`config.mk`:
```
export PLATFORM = asap7
export DESIGN_NAME = operand_fetch_flat
export DESIGN_NICKNAME = d
export VERILOG_FILES = /design/src/rtl/operand_fetch_if.sv /design/src/rtl/operand_fetch.sv /design/src/flat_wrapper.sv
export SDC_FILE = /design/constraint.sdc
export NUM_CORES = 1
export LEC_CHECK = 0
export BUFFER_PORTS_ARGS = -buffer_cell BUFx2_ASAP7_75t_R
export CORE_ASPECT_RATIO = 0.6
export CORE_MARGIN = 1
export CORE_UTILIZATION = 45
export CORNER = BC
export DETAILED_ROUTE_END_ITERATION = 10
export MAX_ROUTING_LAYER = M5
export PLACE_DENSITY = 0.8
export SLEW_MARGIN = 20
export SYNTH_ARGS = -nofsm -noshare
export SYNTH_HDL_FRONTEND = slang
export SYNTH_SLANG_ARGS = --single-unit
```
`constraint.sdc`:
```
# times in ps, capacitances in fF
create_clock -name clk -period 190 [get_ports clk]
set_input_delay 28.5 -clock clk [delete_from_list [all_inputs] [get_ports clk]]
set_output_delay 28.5 -clock clk [all_outputs]
set_load 1 [all_outputs]
```
`src/rtl/operand_fetch_if.sv`:
```
// Operand-fetch stage bus: decoder, register-file read, immediate fetch,
// and the handshake toward the addressing-mode stage.
interface operand_fetch_if #(
  parameter int DATA_W = 16,
  parameter int REG_AW = 3
);
  logic              dec_valid;
  logic              dec_ready;
  logic [3:0]        dec_opcode;
  logic [REG_AW-1:0] dec_rd;
  logic [REG_AW-1:0] dec_rs;
  logic              rf_rd_en;
  logic [REG_AW-1:0] rf_rd_addr;
  logic [DATA_W-1:0] rf_rd_data;
  logic              imm_req;
  logic              imm_ack;
  logic [DATA_W-1:0] imm_data;
  logic              pc_inc;
  logic              op_valid;
  logic              op_ready;
  logic [3:0]        op_opcode;
  logic [DATA_W-1:0] op2_data;
  logic [15:0]       op1_regaddr;
  logic [15:0]       op2_regaddr;
  logic              fetch_err;

  modport master (
    input  dec_valid, dec_opcode, dec_rd, dec_rs, rf_rd_data, imm_ack, imm_data, op_ready,
    output dec_ready, rf_rd_en, rf_rd_addr, imm_req, pc_inc, op_valid,
           op_opcode, op2_data, op1_regaddr, op2_regaddr, fetch_err
  );

  modport slave (
    output dec_valid, dec_opcode, dec_rd, dec_rs, rf_rd_data, imm_ack, imm_data, op_ready,
    input  dec_ready, rf_rd_en, rf_rd_addr, imm_req, pc_inc, op_valid,
           op_opcode, op2_data, op1_regaddr, op2_regaddr, fetch_err
  );
endinterface

```
`src/rtl/operand_fetch.sv`:
```
// Operand fetch: register read for MOV, trailing immediate for MVI/LDA.
// Define OPFETCH_IMM_TIMEOUT_EN to abort a 16-cycle unanswered immediate fetch.
module operand_fetch #(
  parameter int DATA_W = 16,
  parameter int REG_AW = 3
) (
  input  logic           clk,
  input  logic           rst,
  operand_fetch_if.master bus
);
  localparam logic [3:0] OP_MOV = 4'b1011;
  localparam logic [3:0] OP_MVI = 4'b1100;
  localparam logic [3:0] OP_LDA = 4'b1101;

  typedef enum logic [2:0] {IDLE, RD, CAP, IMM, OUT} state_t;

  typedef struct packed {
    logic [3:0]        opcode;
    logic [DATA_W-1:0] op2_data;
    logic [15:0]       op1_regaddr;
    logic [15:0]       op2_regaddr;
  } op_t;

  state_t            state_q, state_d;
  op_t               op_q;
  logic [REG_AW-1:0] rs_q;
`ifdef OPFETCH_IMM_TIMEOUT_EN
  logic [3:0]        tmo_cnt_q;
  logic              err_q;
  logic              tmo_hit;
  assign tmo_hit = (state_q == IMM) && !bus.imm_ack && (tmo_cnt_q == 4'd15);
`endif

  always_comb begin
    state_d = state_q;
    case (state_q)
      IDLE: if (bus.dec_valid) begin
        case (bus.dec_opcode)
          OP_MOV:         state_d = RD;
          OP_MVI, OP_LDA: state_d = IMM;
          default:        state_d = OUT;
        endcase
      end
      RD:   state_d = CAP;
      CAP:  state_d = OUT;
      IMM: begin
        if (bus.imm_ack) state_d = OUT;
`ifdef OPFETCH_IMM_TIMEOUT_EN
        else if (tmo_hit) state_d = OUT;
`endif
      end
      OUT:  if (bus.op_ready) state_d = IDLE;
      default: state_d = IDLE;
    endcase
  end

  // Handshake strobes decode straight from state so reset values fall out of IDLE.
  assign bus.dec_ready   = (state_q == IDLE);
  assign bus.rf_rd_en    = (state_q == RD);
  assign bus.rf_rd_addr  = (state_q == RD) ? rs_q : '0;
  assign bus.imm_req     = (state_q == IMM);
  assign bus.pc_inc      = (state_q == IMM) && bus.imm_ack;
  assign bus.op_valid    = (state_q == OUT);
  assign bus.op_opcode   = op_q.opcode;
  assign bus.op2_data    = op_q.op2_data;
  assign bus.op1_regaddr = op_q.op1_regaddr;
  assign bus.op2_regaddr = op_q.op2_regaddr;
`ifdef OPFETCH_IMM_TIMEOUT_EN
  assign bus.fetch_err   = err_q;
`else
  assign bus.fetch_err   = 1'b0;
`endif

  always_ff @(posedge clk) begin
    if (rst) begin
      state_q <= IDLE;
      op_q    <= '0;
      rs_q    <= '0;
`ifdef OPFETCH_IMM_TIMEOUT_EN
      tmo_cnt_q <= '0;
      err_q     <= 1'b0;
`endif
    end else begin
      state_q <= state_d;
      case (state_q)
        IDLE: if (bus.dec_valid) begin
          op_q.opcode      <= bus.dec_opcode;
          op_q.op2_data    <= '0;
          op_q.op2_regaddr <= '0;
          op_q.op1_regaddr <= {{(16-REG_AW){1'b0}}, bus.dec_rd};
          rs_q             <= bus.dec_rs;
`ifdef OPFETCH_IMM_TIMEOUT_EN
          tmo_cnt_q        <= '0;
`endif
        end
        CAP: op_q.op2_data <= bus.rf_rd_data;
        IMM: begin
          if (bus.imm_ack) op_q.op2_regaddr <= 16'(bus.imm_data);
`ifdef OPFETCH_IMM_TIMEOUT_EN
          // An abandoned fetch surfaces as a NOP so downstream never sees stale data.
          else if (tmo_hit) begin
            op_q.opcode      <= 4'b0000;
            op_q.op2_regaddr <= '0;
            err_q            <= 1'b1;
          end else begin
            tmo_cnt_q <= tmo_cnt_q + 4'd1;
          end
`endif
        end
        default: ;
      endcase
    end
  end
endmodule

```
`src/flat_wrapper.sv`:
```
// flat-port wrapper written by rule: the top's interface ports become plain ports
module operand_fetch_flat 
#(
  parameter int DATA_W = 16,
  parameter int REG_AW = 3
)
  (clk, rst, bus_dec_valid, bus_dec_opcode, bus_dec_rd, bus_dec_rs, bus_rf_rd_data, bus_imm_ack, bus_imm_data, bus_op_ready, bus_dec_ready, bus_rf_rd_en, bus_rf_rd_addr, bus_imm_req, bus_pc_inc, bus_op_valid, bus_op_opcode, bus_op2_data, bus_op1_regaddr, bus_op2_regaddr, bus_fetch_err);
  operand_fetch_if #(.DATA_W(DATA_W), .REG_AW(REG_AW)) bus_i ();
  input  logic clk;
  input  logic rst;
  input wire logic [$bits(bus_i.dec_valid)-1:0] bus_dec_valid;
  input wire logic [$bits(bus_i.dec_opcode)-1:0] bus_dec_opcode;
  input wire logic [$bits(bus_i.dec_rd)-1:0] bus_dec_rd;
  input wire logic [$bits(bus_i.dec_rs)-1:0] bus_dec_rs;
  input wire logic [$bits(bus_i.rf_rd_data)-1:0] bus_rf_rd_data;
  input wire logic [$bits(bus_i.imm_ack)-1:0] bus_imm_ack;
  input wire logic [$bits(bus_i.imm_data)-1:0] bus_imm_data;
  input wire logic [$bits(bus_i.op_ready)-1:0] bus_op_ready;
  output wire logic [$bits(bus_i.dec_ready)-1:0] bus_dec_ready;
  output wire logic [$bits(bus_i.rf_rd_en)-1:0] bus_rf_rd_en;
  output wire logic [$bits(bus_i.rf_rd_addr)-1:0] bus_rf_rd_addr;
  output wire logic [$bits(bus_i.imm_req)-1:0] bus_imm_req;
  output wire logic [$bits(bus_i.pc_inc)-1:0] bus_pc_inc;
  output wire logic [$bits(bus_i.op_valid)-1:0] bus_op_valid;
  output wire logic [$bits(bus_i.op_opcode)-1:0] bus_op_opcode;
  output wire logic [$bits(bus_i.op2_data)-1:0] bus_op2_data;
  output wire logic [$bits(bus_i.op1_regaddr)-1:0] bus_op1_regaddr;
  output wire logic [$bits(bus_i.op2_regaddr)-1:0] bus_op2_regaddr;
  output wire logic [$bits(bus_i.fetch_err)-1:0] bus_fetch_err;
  assign bus_i.dec_valid = bus_dec_valid;
  assign bus_i.dec_opcode = bus_dec_opcode;
  assign bus_i.dec_rd = bus_dec_rd;
  assign bus_i.dec_rs = bus_dec_rs;
  assign bus_i.rf_rd_data = bus_rf_rd_data;
  assign bus_i.imm_ack = bus_imm_ack;
  assign bus_i.imm_data = bus_imm_data;
  assign bus_i.op_ready = bus_op_ready;
  assign bus_dec_ready = bus_i.dec_ready;
  assign bus_rf_rd_en = bus_i.rf_rd_en;
  assign bus_rf_rd_addr = bus_i.rf_rd_addr;
  assign bus_imm_req = bus_i.imm_req;
  assign bus_pc_inc = bus_i.pc_inc;
  assign bus_op_valid = bus_i.op_valid;
  assign bus_op_opcode = bus_i.op_opcode;
  assign bus_op2_data = bus_i.op2_data;
  assign bus_op1_regaddr = bus_i.op1_regaddr;
  assign bus_op2_regaddr = bus_i.op2_regaddr;
  assign bus_fetch_err = bus_i.fetch_err;
  operand_fetch #(.DATA_W(DATA_W), .REG_AW(REG_AW)) u_core (.clk(clk), .rst(rst), .bus(bus_i));
endmodule
```
### Word level (Yosys, flattened, before mapping)

Cells that the tools add are included.

* reductions and logical operators: 9
* equal/unequal tests: 10
* mux-type cells: 10

Operator list (count)
* case mux 16 bit (2 select lines): 2
* two-way mux 48 bit: 1
* two-way mux 16 bit: 1
* case mux 3 bit (5 select lines): 1
* == test 4 bit, second input constant: 3
* two-way mux 3 bit: 4
* == test 3 x 2 -> 1 bit, second input constant: 2
* inequality test 2 bit, second input constant: 3
* case mux 3 bit (2 select lines): 1
* AND reduction 3 bit: 2
* AND reduction 2 bit: 2
* nonzero test 2 bit: 2
* == test 3 x 1 -> 1 bit, second input constant: 1
* == test 3 bit, second input constant: 1
* zero test 3 bit: 1
* OR reduction 2 bit: 1
* logical AND 1 bit: 1

* output and inout port bits: 61
* flip-flop bits (word level): 45
* word-level logic and storage cells: 35

### Logic depth before layout (Yosys ltp)

Gate-level depths: netlist of run 1.

* depth after elaboration: 5
* depth in mapped cells: 6
* mapped depth without buffers: 4

### Worst setup path after synthesis of run 1

Ideal clock, no wire load.

* path kind: flip-flop to flip-flop
* from: register u_core.state_q[1]
* to: register u_core.bus.op2_regaddr[0] (netlist name)
* library setup time: 15.0 ps
* data required time: 175.0 ps
* buffers on the path: 2
* setup slack: 21.2 ps
* clock period less this slack: 168.8 ps
* data arrival time: 153.7 ps
* cell stages (with the launch flop): 7
* path through: DFFHQNx1 -> BUFx6f -> AND2x4 -> AO22x2 -> BUFx6f -> AND5x1 -> AO21x2

* word-level cells in the longest chain between the ends: 3
* elaborated cells on any way between the ends: 7

Ends and longest elaborated chain
* start: declaration: line operand_fetch.sv:24 `state_t state_q, state_d;`
* start signal: assignment: line operand_fetch.sv:84 `state_q <= state_d;`
* == test 3 x 2 -> 1 bit / zero test 3 bit (equally long branches): line operand_fetch.sv:85 `case (state_q)`
* inequality test 2 bit (no line) / nonzero test 2 bit (equally long branches)
* AND reduction 3 bit (no line)

Parallel ways exist; a longest one is shown, timed or not.
A chain may end at the register's enable or synchronous reset.

### Worst setup path after layout of run 1

* from: register u_core.state_q[0]
* to: output bus_dec_ready

* word-level cells in the longest chain between the ends: 1

Ends and longest elaborated chain
* zero test 3 bit: line operand_fetch.sv:58 `assign bus.dec_ready = (state_q == IDLE);`
* end: declaration: line flat_wrapper.sv:19 `output wire logic [$bits(bus_i.dec_ready)-1:0] bus_dec_ready;`

Every way passes these cells.

==> results of run 1 <==
## per-stage QoR
| step | util [%] | worst slack [ps] | cells | area, um^2 | setup TNS [ps] |
|---|---|---|---|---|---|
| floorplan | - | 21.23 | 280 | 32.88 | 0 |
| finish | 58.07 | 2.012 | 416 | 41.04 | 0 |
| global placement | 55.18 | 20.54 | 396 | 39.00 | 0 |
| global route | 58.07 | -3.052 | 416 | 41.04 | -10.06 |
| CTS | 57.47 | 0.2983 | 412 | 40.62 | 0 |
| detailed placement | 55.18 | 18.32 | 396 | 39.00 | 0 |
## cell type report
cell class                      count  area, um^2
Timing Repair Buffer              113       8.646
Tap cell                           48       1.400
Inverter                           49       2.158
Fill cell                         387       29.64
Clock inverter                      3      0.2624
Tie cell                           14      0.6124
Clock buffer                        5      0.5103
Sequential cell                    45       13.14
Multi-Input combinational cell    139       14.32
## synth_stat cells
master	n
TIELOx1_ASAP7_75t_R	1
NAND2x1_ASAP7_75t_R	8
NAND2x2_ASAP7_75t_R	2
AND2x4_ASAP7_75t_R	1
BUFx4f_ASAP7_75t_R	1
NOR2x2_ASAP7_75t_R	1
AO21x2_ASAP7_75t_R	10
INVx1_ASAP7_75t_R	49
OR2x2_ASAP7_75t_R	1
AND3x1_ASAP7_75t_R	4
AO22x2_ASAP7_75t_R	1
BUFx4_ASAP7_75t_R	1
NOR2x1_ASAP7_75t_R	21
AO221x1_ASAP7_75t_R	1
DFFHQNx1_ASAP7_75t_R	45
AO21x1_ASAP7_75t_R	19
AOI21x1_ASAP7_75t_R	2
OA211x2_ASAP7_75t_R	11
AO22x1_ASAP7_75t_R	16
BUFx2_ASAP7_75t_R	24
AND2x2_ASAP7_75t_R	18
OA21x2_ASAP7_75t_R	3
AND5x1_ASAP7_75t_R	16
BUFx3_ASAP7_75t_R	4
OR3x1_ASAP7_75t_R	4
BUFx6f_ASAP7_75t_R	3
## worst paths after layout
kind	depth (start not counted)	end	start	slack, ps
worst min-delay path	2	u_core.bus.op1_regaddr[2]$_SDFFE_PP0P_	bus_dec_rd[2]	3
worst max-delay path	4	bus_dec_ready	u_core.state_q[0]$_SDFFE_PP0P_	2
worst max register to register	5	u_core.bus.op2_regaddr[0]$_SDFFE_PP0P_	u_core.state_q[0]$_SDFFE_PP0P_	14
worst min register to register	2	u_core.bus.op2_regaddr[14]$_SDFFE_PP0P_	u_core.bus.op2_regaddr[14]$_SDFFE_PP0P_	51
## layout by cell type, fill, tap and decap left out, types with 2 or more instances in the layout
| master | n |
|---|---|
| BUFx2_ASAP7_75t_R | 89 |
| INVx1_ASAP7_75t_R | 48 |
| DFFHQNx1_ASAP7_75t_R | 44 |
| BUFx3_ASAP7_75t_R | 23 |
| NOR2x1_ASAP7_75t_R | 21 |
| AO21x1_ASAP7_75t_R | 19 |
| AND2x2_ASAP7_75t_R | 17 |
| AND5x1_ASAP7_75t_R | 16 |
| AO22x1_ASAP7_75t_R | 16 |
| TIELOx1_ASAP7_75t_R | 14 |
| OA211x2_ASAP7_75t_R | 11 |
| AO21x2_ASAP7_75t_R | 10 |
| NAND2x1_ASAP7_75t_R | 8 |
| BUFx4_ASAP7_75t_R | 5 |
| OR3x1_ASAP7_75t_R | 4 |
| AND3x1_ASAP7_75t_R | 3 |
| OA21x2_ASAP7_75t_R | 3 |
| AND2x4_ASAP7_75t_R | 2 |
| NAND2x2_ASAP7_75t_R | 2 |
| AOI21x1_ASAP7_75t_R | 2 |
| INVx3_ASAP7_75t_R | 2 |
## repair_timing
action                                  4_1_cts  5_1_grt
endpoints found under the setup margin        7        6
resized for setup                             5        5
pin swaps                                     1        0
setup buffers                                 8        4
## sequential cells by signal, summed over array words and instances, names as in the netlist
| name | count |
|---|---|
| u_core.bus.op1_regaddr | 3 |
| u_core.bus.op2_data | 16 |
| u_core.bus.op2_regaddr | 16 |
| u_core.bus.op_opcode | 4 |
| u_core.rs_q | 3 |
| u_core.state_q | 3 |
## logic make-up after synthesis
kind of cell	synth area share [%]
other cells	0.1354
buf+inv	15.16
compound gates	21.34
flops	40.61
simple gates	22.74
## routing by layer
metal | vias up | GRT usage (%)
M1 | 1052 | -
M2 | 1259 | 17.46
M3 | 190 | 13.64
M4 | 73 | 3.994
M5 | 0 | 3.363
M6 | 0 | -
M7 | - | -
## power groups by stage
| stage | combinational (mW) | sequential [mW] | clock (mW) |
|---|---|---|---|
| after floorplan | 0.342 | 0.462 | 0 |
| after global placement | 0.391 | 0.472 | 0 |
| after detailed placement | 0.395 | 0.472 | 0 |
| after CTS | 0.438 | 0.454 | 0.207 |
| after global routing | 0.478 | 0.456 | 0.215 |
| final | 0.455 | 0.454 | 0.202 |
==> metrics.cfg, run 1 <==
[layout]
finish.net_count = 414
antenna_diode_count = 0
synthToLayoutAreaGrowth_pct = 27.03
fraction_of_final_layout_cells_with_drive_strength_greater_than_1_pct = 46.74

[yosys]
synth-warning-count = 1
netlist_area_um2 = 32.31
ys_seq_area_share_pct = 40.61
yosys.area.top_type = DFFHQNx1_ASAP7_75t_R
syn_area_per_cell_um2 = 0.1210
postSynthRegisterBits = 45
yosys-top-cells-area = DFFHQNx1_ASAP7_75t_R (41%), INVx1_ASAP7_75t_R (6.6%), AO22x1_ASAP7_75t_R (6.5%), AND5x1_ASAP7_75t_R (5.8%), NOR2x1_ASAP7_75t_R (5.7%)
synthCells = 267
synthDominantCellAreaShare_pct = 40.61
post_synth_num_cell_types = 26

[worst_setup_path]
cp-end-kind = output pin
critical-path-top-delay-family = buffers and inverters
timing.setup.critical_path_class = register to output pin
critical_path.max_fanout = 8
worst_path_cell_trace = BUFx3, AND3x2, BUFx3, BUFx2
cp_common_cell = BUFx3_ASAP7_75t_R
crit_path_start_kind = register
critPathArrivalTime_ps = 159
slowest_delay_ps = 42
worst_path_max_delay_cell = DFFHQNx1_ASAP7_75t_R
cp.required_ps = 162
cp_num_buf_inv = 3

[pwr]
p_leak_nw = 25.58
p_comb_share_pct = 41.0
clock_power_share_pct = 18.2
power.ir.vdd_worst_uv = 9351
net-switching-power_uw = 374.9
total_power_draw_mw = 1.111
share_seq_of_total_power_pct = 40.8
power.share.switching_pct = 33.74
internal-power_uw = 736.2
power.density_cell_area_nw_per_um2 = 27070

[detailed_routing]
highest_layer = M5
detailedRoute.firstPassIterationCount = 3
drt_iter0_drc = 44
ant_nets = 0
drcViolationCount = 0
post_drt_wl_per_cell_um = 1.692
vias_per_cell = 6.188
detail_route.wirelength.m2_um = 272
dr_wl_m3_um = 295
total_length_of_routed_wires_um = 704
m4RoutedLength_um = 88
detailroute.via_count = 2574

[global_route]
globalRouteTotalUtil_pct = 10.10
grt-ovfl-total = 0
first_global_vias = 2469
grt_max_degree = 27
wire_length_of_the_first_global_routing_pass_mm = 1.135

[sta]
tightest_slew_ps = 60.54
layout_min_cycle_time_ps = 188.0
hold_slack_ps = 3.209
max_slew_margin_pct = 81.08
final-setup-viol-count = 0
layout_worst_path_cycle_share_pct = 98.94
grt_setup_unrepaired = yes
hold_viol_final = 0
finalMaxSlewViolations = 0
fin_worst_skew_ps = 2.116
max_freq_mhz = 5320

[placement]
gpl.final_weighted_congestion = 0.5650
numPortBuffers = 93
hpwl_um = 540

[die]
width_of_the_die_um = 12.94
die_h_um = 8.563
core_region_area_um2 = 70.68
floorplan.io_pins = 108
starting_density_of_the_core_pct = 45.71
die_outline_area_um2 = 110.8
rows = 24

[cts]
cts_max_level = 2
clkLatencyLatePin_ps = 43
hold_buffers = 0
ctsRootBufferMaster = BUFx4_ASAP7_75t_R
cts_sinks = 45
clk_transition_reported_paths_ps = 21
cts_buffers = 5
ctsLongestPathBuffers = 2
tritoncts = done

[hold_path]
min_path_type = input port to register

[status]
status = completed

[run]
maxCapViolations = 0

Power figures use the tool's default switching activity.
==> inputs of run 2 (changes only) <==
Settings changed: PLACE_DENSITY 0.8 to 0.73, REMOVE_ABC_BUFFERS set to 1.
==> run 2 against run 1 <==
Against the previous run:
- the flow now finishes with violations (setup timing)
- clock power up 65%
- sequential power about the same
- power up 12%
- clock-buffer cell count up 3
- sequential cell count unchanged
- critical endpoint is now bus_rf_rd_addr[0]
- largest cell class unchanged
==> metrics.cfg, run 2 (synthesis gave the netlist of run 1 again) <==
[layout]
most-common-layout-cells = BUFx2_ASAP7_75t_R (93), INVx1_ASAP7_75t_R (49), DFFHQNx1_ASAP7_75t_R (44), NOR2x1_ASAP7_75t_R (21), BUFx3_ASAP7_75t_R (20)  ; was BUFx2_ASAP7_75t_R (89), INVx1_ASAP7_75t_R (48), DFFHQNx1_ASAP7_75t_R (44), BUFx3_ASAP7_75t_R (23), NOR2x1_ASAP7_75t_R (21)
mostFrequentLayoutCell = BUFx2_ASAP7_75t_R  ; unchanged
multi_input_logic_area_um2 = 14.32  ; unchanged
fin_cells = 417  ; was 416
seq_area_um2 = 13.14  ; unchanged
fraction_of_final_layout_cells_with_drive_strength_greater_than_1_pct = 46.61  ; was 46.74%
synthToLayoutAreaGrowth_pct = 29.33  ; was 27.03%
antenna_diode_count = 0  ; unchanged
postLayoutCoreUtil_pct = 59.12  ; was 58.07%
finish.net_count = 415  ; was 414
filler_cell_count = 386  ; was 387

[cts]
cts_sinks = 45  ; unchanged
cts_buffers = 5  ; unchanged
ctsLongestPathBuffers = 2  ; unchanged
cts_max_level = 2  ; unchanged
ctsRootBufferMaster = BUFx4_ASAP7_75t_R  ; unchanged
clkLatencyLatePin_ps = 44  ; was 43 ps
clk_transition_reported_paths_ps = 21  ; about the same
tritoncts = done  ; unchanged

[status]
failed_checks = setup timing
status = finished with violations  ; was completed

[placement]
place.detailed.instances = 396  ; unchanged
gpl.final_weighted_congestion = 0.5557  ; was 0.5650
preCtsSetupSlack_ps = 16.92  ; was 18.32 ps
numPortBuffers = 93  ; unchanged
hpwl_um = 530.4  ; was 540 um

[sta]
layout_worst_path_cycle_share_pct = 100.2  ; was 98.94%
finalMaxSlewViolations = 0  ; unchanged
postLayoutSetupSlackWorst_ps = -0.3254  ; was 2.012 ps
setup_tns_ps = -0.5876  ; was 0 ps
layout_min_cycle_time_ps = 190.3  ; was 188.0 ps
max_slew_margin_pct = 80.14  ; was 81.08%
tightest_slew_ps = 63.54  ; was 60.54 ps
hold_viol_final = 0  ; unchanged
final-setup-viol-count = 2  ; was 0
grt_setup_unrepaired = yes  ; unchanged
fin_worst_skew_ps = 3.179  ; was 2.116 ps
max_freq_mhz = 5254  ; was 5320 MHz

[pwr]
total_power_draw_mw = 1.249  ; was 1.111 mW
p_leak_nw = 26.35  ; was 25.58 nW
net-switching-power_uw = 374.3  ; was 374.9 uW
power.ir.vdd_worst_uv = 10240  ; was 9351 uV
clock_power_share_pct = 26.7  ; was 18.2%
share_seq_of_total_power_pct = 36.3  ; was 40.8%
internal-power_uw = 874.8  ; was 736.2 uW
p_comb_share_pct = 37.0  ; was 41.0%
power.density_cell_area_nw_per_um2 = 29890  ; was 27070 nW/um^2
power.share.switching_pct = 29.96  ; was 33.74%

[global_route]
first_global_vias = 2530  ; was 2469
globalRouteTotalUtil_pct = 10.26  ; was 10.10%
wire_length_of_the_first_global_routing_pass_mm = 1.137  ; was 1.135 mm
grt_max_degree = 25  ; was 27
grt-ovfl-total = 0  ; unchanged

[worst_setup_path]
worst_path_cell_trace = BUFx3, NAND2x1, OR2x2, NOR2x1, BUFx2  ; was BUFx3, AND3x2, BUFx3, BUFx2
reg2reg_to = u_core.bus.op2_regaddr[0]$_SDFFE_PP0P_  ; unchanged
reg2reg_setup_slack_ps = 15  ; was 14 ps
cp.required_ps = 162  ; about the same
cp-end-kind = output pin  ; unchanged
worstRegToRegCells = 5  ; unchanged
slowest_delay_ps = 42  ; about the same
timing.setup.critical_path_class = register to output pin  ; unchanged
critPathArrivalTime_ps = 162  ; was 159 ps
worstReg2RegStart = u_core.state_q[1]$_SDFFE_PP0P_  ; was u_core.state_q[0]$_SDFFE_PP0P_
worst_path_max_delay_cell = DFFHQNx1_ASAP7_75t_R  ; unchanged
critical_path.max_fanout = 4  ; was 8
crit_path_start_kind = register  ; unchanged

[die]
die_h_um = 8.563  ; unchanged
width_of_the_die_um = 12.94  ; unchanged
starting_density_of_the_core_pct = 45.71  ; unchanged
rows = 24  ; unchanged
floorplan.io_pins = 108  ; unchanged
core_region_area_um2 = 70.68  ; unchanged
die_outline_area_um2 = 110.8  ; unchanged

[hold_path]
timing.hold.worst_path_depth = 2  ; unchanged
min_delay_worst_endpoint = u_core.rs_q[0]$_SDFFE_PP0P_  ; was u_core.bus.op1_regaddr[2]$_SDFFE_PP0P_
min_path_type = input port to register  ; unchanged
hold_path_startpoint = bus_dec_rs[0]  ; was bus_dec_rd[2]

[detailed_routing]
post_drt_wl_per_cell_um = 1.741  ; was 1.692 um
total_length_of_routed_wires_um = 726  ; was 704 um
drt_iter0_drc = 56  ; was 44
vias_per_cell = 6.264  ; was 6.188
detailedRoute.firstPassIterationCount = 4  ; was 3
drcViolationCount = 0  ; unchanged
detailroute.via_count = 2612  ; was 2574
ant_nets = 0  ; unchanged

[run]
maxCapViolations = 0  ; unchanged

-- run 2: cell types whose count changed in the layout (fill, tap and decap cells not counted) --
cell,before,now
BUFx3_ASAP7_75t_R,23,20
BUFx2_ASAP7_75t_R,89,93
INVx3_ASAP7_75t_R,2,0
BUFx4f_ASAP7_75t_R,0,1
INVx6_ASAP7_75t_R,1,0
INVx1_ASAP7_75t_R,48,49
INVx2_ASAP7_75t_R,1,0
BUFx24_ASAP7_75t_R,0,2
-- run 2: routing by layer --
| layer | vias to the layer above | wire, um | global-route usage (%) |
|---|---|---|---|
| M7 | - | 0 | - |
| M6 | 0 | 0 | - |
| M5 | 0 | 49 | 3.769 |
| M4 | 80 | 85 | 3.958 |
| M3 | 193 | 305 | 13.50 |
| M2 | 1285 | 285 | 17.94 |
| M1 | 1054 | - | - |
-- run 2: worst max-delay path, delay by kind of cell (launching register included) --
family,cells,cell delay (ps)
flops,1,42
simple gates,3,41
buf+inv,2,33
-- run 2: how the worst max path moves through the flow --
stage                                    from                                     end  slack, ps
2_1_floorplan  u_core.state_q[2]$_SDFFE_PP0P_             u_core.rs_q[0]$_SDFFE_PP0P_        -20
3_3_place_gp   u_core.state_q[1]$_SDFFE_PP0P_  u_core.bus.op2_regaddr[6]$_SDFFE_PP0P_         20
3_5_place_dp   u_core.state_q[2]$_SDFFE_PP0P_     u_core.bus.op2_data[8]$_SDFFE_PP0P_         17
4_1_cts        u_core.state_q[1]$_SDFFE_PP0P_                             bus_imm_req         -2
5_1_grt        u_core.state_q[1]$_SDFFE_PP0P_                       bus_rf_rd_addr[2]         -7
6_report       u_core.state_q[1]$_SDFFE_PP0P_                       bus_rf_rd_addr[0]       -0.3
-- run 2: what timing repair did --
item,in CTS,in global routing
endpoints found under the setup margin,8,8
setup buffers,10,3
hold buffers,0,0
pin swaps,2,1
gates resized for setup,3,3
endpoints found under the hold margin,0,0
cloned,0,0
-- run 2: final cells by class --
class	instances	share of cell area (%)
clock buffer	8	3.489
sequential	45	31.44
timing repair buffer	114	20.87
tap	48	3.350
tie	14	1.465
inverter	49	5.129
multi-input combinational	139	34.26
-- run 2: metrics by stage --
stage / area (um^2) / hold slack (ps)
finish: 41.79 / 4.272
global route: 41.79 / 1.816
CTS: 41.42 / 3.118
detailed placement: 39.00 / 50.42
global placement: 39.00 / 50.54
floorplan: 30.12 / 35.98
-- run 2: power groups by stage --
stage                     registers, mW  logic, mW  clock network, mW
after global routing              0.455      0.484              0.348
after CTS                         0.453      0.442              0.336
final                             0.454      0.462              0.333
after floorplan                   0.489      0.254                  0
after detailed placement          0.474      0.392                  0
after global placement            0.474      0.389                  0
==> inputs of run 3 (changes only) <==
Settings changed: BUFFER_PORTS_ARGS -buffer_cell BUFx2_ASAP7_75t_R to -buffer_cell BUFx3_ASAP7_75t_R.
==> run 3 against run 2 <==
Against the previous run:
- the run now ends clean
- clock-buffer cell count shrank 2
- sequential power shrank 0.9%
- routed wire length shrank 4.1%
- fmax grew 3.0%
- largest cell class unchanged
- clock power shrank 35%
- highest routed layer unchanged
- critical path depth shrank 1
==> metrics.cfg, run 3 (synthesis gave the netlist of run 1 again) <==
[pwr]
total_power_draw_mw = 1.149  ; was 1.249 mW
power.ir.vdd_worst_uv = 10710  ; was 10240 uV
power.share.switching_pct = 31.84  ; was 29.96%
power.density_cell_area_nw_per_um2 = 27140  ; was 29890 nW/um^2
share_seq_of_total_power_pct = 39.1  ; was 36.3%
internal-power_uw = 783.3  ; was 874.8 uW
p_comb_share_pct = 42.0  ; was 37.0%
net-switching-power_uw = 366.0  ; was 374.3 uW
p_leak_nw = 28.19  ; was 26.35 nW
clock_power_share_pct = 18.8  ; was 26.7%

[global_route]
grt_max_degree = 45  ; was 25
first_global_vias = 2484  ; was 2530
globalRouteTotalUtil_pct = 9.866  ; was 10.26%
wire_length_of_the_first_global_routing_pass_mm = 1.104  ; was 1.137 mm
grt-ovfl-total = 0  ; unchanged

[placement]
place.detailed.instances = 395  ; was 396
placed_area_um2 = 40.33  ; was 39.00 um^2
numPortBuffers = 93  ; unchanged
hpwl_um = 515.4  ; was 530.4 um
gpl.final_weighted_congestion = 0.5656  ; was 0.5557

[worst_setup_path]
slowest_delay_ps = 44  ; was 42 ps
critical_path.max_fanout = 18  ; was 4
reg2reg_to = u_core.bus.op2_regaddr[4]$_SDFFE_PP0P_  ; was u_core.bus.op2_regaddr[0]$_SDFFE_PP0P_
timing.setup.critical_path_class = register to output pin  ; unchanged
cp.required_ps = 162  ; about the same
cp_common_cell = BUFx3_ASAP7_75t_R
critical-path-top-delay-family = buffers and inverters  ; was flip-flops
worst_path_max_delay_cell = DFFHQNx1_ASAP7_75t_R  ; unchanged
cp-end-kind = output pin  ; unchanged
cp_num_buf_inv = 3  ; was 2
crit_path_start_kind = register  ; unchanged
worstReg2RegStart = u_core.state_q[0]$_SDFFE_PP0P_  ; was u_core.state_q[1]$_SDFFE_PP0P_
worst_path_cell_trace = BUFx3, BUFx12f, AND3x1, BUFx3  ; was BUFx3, NAND2x1, OR2x2, NOR2x1, BUFx2
reg2reg_setup_slack_ps = 18  ; was 15 ps
worstRegToRegCells = 5  ; unchanged
critPathArrivalTime_ps = 156  ; was 162 ps

[cts]
cts_max_level = 2  ; unchanged
cts_buffers = 5  ; unchanged
clkLatencyLatePin_ps = 42  ; was 44 ps
ctsRootBufferMaster = BUFx4_ASAP7_75t_R  ; unchanged
tritoncts = done  ; unchanged
cts_sinks = 45  ; unchanged
clk_transition_reported_paths_ps = 19  ; was 21 ps
ctsLongestPathBuffers = 2  ; unchanged
hold_buffers = 0  ; unchanged

[detailed_routing]
drcViolationCount = 0  ; unchanged
post_drt_wl_per_cell_um = 1.693  ; was 1.741 um
drt_iter0_drc = 91  ; was 56
detail_route.wirelength.m2_um = 292  ; was 285 um
dr_wl_m3_um = 284  ; was 305 um
ant_nets = 0  ; unchanged
m4RoutedLength_um = 71  ; was 85 um
total_length_of_routed_wires_um = 696  ; was 726 um
detailroute.via_count = 2549  ; was 2612
detailedRoute.firstPassIterationCount = 3  ; was 4
vias_per_cell = 6.202  ; was 6.264

[die]
floorplan.io_pins = 108  ; unchanged
die_h_um = 8.563  ; unchanged
width_of_the_die_um = 12.94  ; unchanged
core_region_area_um2 = 70.68  ; unchanged
die_outline_area_um2 = 110.8  ; unchanged
rows = 24  ; unchanged
starting_density_of_the_core_pct = 45.71  ; unchanged

[sta]
layout_min_cycle_time_ps = 184.8  ; was 190.3 ps
max_slew_margin_pct = 79.79  ; was 80.14%
hold_slack_ps = 3.622  ; was 4.272 ps
hold_viol_final = 0  ; unchanged
final-setup-viol-count = 0  ; was 2
layout_worst_path_cycle_share_pct = 97.27  ; was 100.2%
grt_setup_unrepaired = no  ; was yes
finalMaxSlewViolations = 0  ; unchanged
tightest_slew_ps = 64.66  ; was 63.54 ps
max_freq_mhz = 5411  ; was 5254 MHz
fin_worst_skew_ps = 1.666  ; was 3.179 ps

[layout]
antenna_diode_count = 0  ; unchanged
fin_cells = 411  ; was 417
most-common-layout-cells = BUFx3_ASAP7_75t_R (107), INVx1_ASAP7_75t_R (48), DFFHQNx1_ASAP7_75t_R (45), NOR2x1_ASAP7_75t_R (21), AO21x1_ASAP7_75t_R (19)  ; was BUFx2_ASAP7_75t_R (93), INVx1_ASAP7_75t_R (49), DFFHQNx1_ASAP7_75t_R (44), NOR2x1_ASAP7_75t_R (21), BUFx3_ASAP7_75t_R (20)
mostFrequentLayoutCell = BUFx3_ASAP7_75t_R  ; was BUFx2_ASAP7_75t_R
synthToLayoutAreaGrowth_pct = 31.05  ; was 29.33%
final_cell_area_um2 = 42.34  ; was 41.79 um^2
finish.net_count = 410  ; was 415
fraction_of_final_layout_cells_with_drive_strength_greater_than_1_pct = 46.01  ; was 46.61%

[hold_path]
min_path_type = input port to register  ; unchanged
hold_path_startpoint = bus_dec_rs[1]  ; was bus_dec_rs[0]
min_delay_worst_endpoint = u_core.rs_q[1]$_SDFFE_PP0P_  ; was u_core.rs_q[0]$_SDFFE_PP0P_
timing.hold.worst_path_depth = 2  ; unchanged

[run]
maxCapViolations = 0  ; unchanged

[status]
status = completed  ; was finished with violations

## run 3: power groups by stage
stage	clock, mW	combinational, mW	sequential (mW)
5_1_grt	0.230	0.505	0.451
3_3_place_gp	0	0.421	0.470
2_1_floorplan	0	0.254	0.489
6_report	0.217	0.483	0.450
3_5_place_dp	0	0.422	0.470
4_1_cts	0.221	0.455	0.450
## run 3: worst max-delay path by stage
stage / startpoint / to / slack, ps / cells past startpoint
final: u_core.state_q[2]$_SDFFE_PP0P_ / bus_pc_inc / 5 / 4
after global routing: u_core.state_q[1]$_SDFFE_PP0P_ / bus_dec_ready / 0.2 / 4
after CTS: u_core.state_q[2]$_SDFFE_PP0P_ / bus_pc_inc / 0.1 / 4
after detailed placement: u_core.state_q[0]$_SDFFE_PP0P_ / u_core.bus.op2_data[10]$_SDFFE_PP0P_ / 18 / 5
after global placement: u_core.state_q[1]$_SDFFE_PP0P_ / u_core.bus.op2_regaddr[2]$_SDFFE_PP0P_ / 19 / 4
after floorplan: u_core.state_q[2]$_SDFFE_PP0P_ / u_core.rs_q[0]$_SDFFE_PP0P_ / -20 / 4
## run 3: final cells by class
type | instances | area [um^2]
clock buffers | 6 | 0.7436
inverters | 49 | 2.158
well taps | 48 | 1.400
multi-input cells | 139 | 14.46
flip-flops and latches | 45 | 13.12
tie cells | 14 | 0.6124
repair buffers | 109 | 9.769
clock inverters | 1 | 0.07290
fillers | 391 | 28.34
## run 3: stage by stage
| stage | TNS [ps] | util, % | setup WS [ps] |
|---|---|---|---|
| finish | 0 | 59.90 | 5.182 |
| global route | 0 | 59.90 | 0.1755 |
| CTS | 0 | 58.99 | 0.1104 |
| detailed placement | 0 | 57.05 | 18.37 |
| global placement | 0 | 57.05 | 19.30 |
| floorplan | -224.4 | - | -20.16 |
## run 3: routing by layer
layer	GRT usage (%)	part of all wire (%)
M7	-	0
M6	-	0
M5	3.659	6.8
M4	3.413	10
M3	12.64	41
M2	17.94	42
## run 3: what timing repair did
action / in CTS / in global routing
setup buffers: 6 / 3
endpoints found under the setup margin: 5 / 7
hold endpoints to repair: 0 / 0
gates resized for setup: 1 / 7
pin swaps: 0 / 1
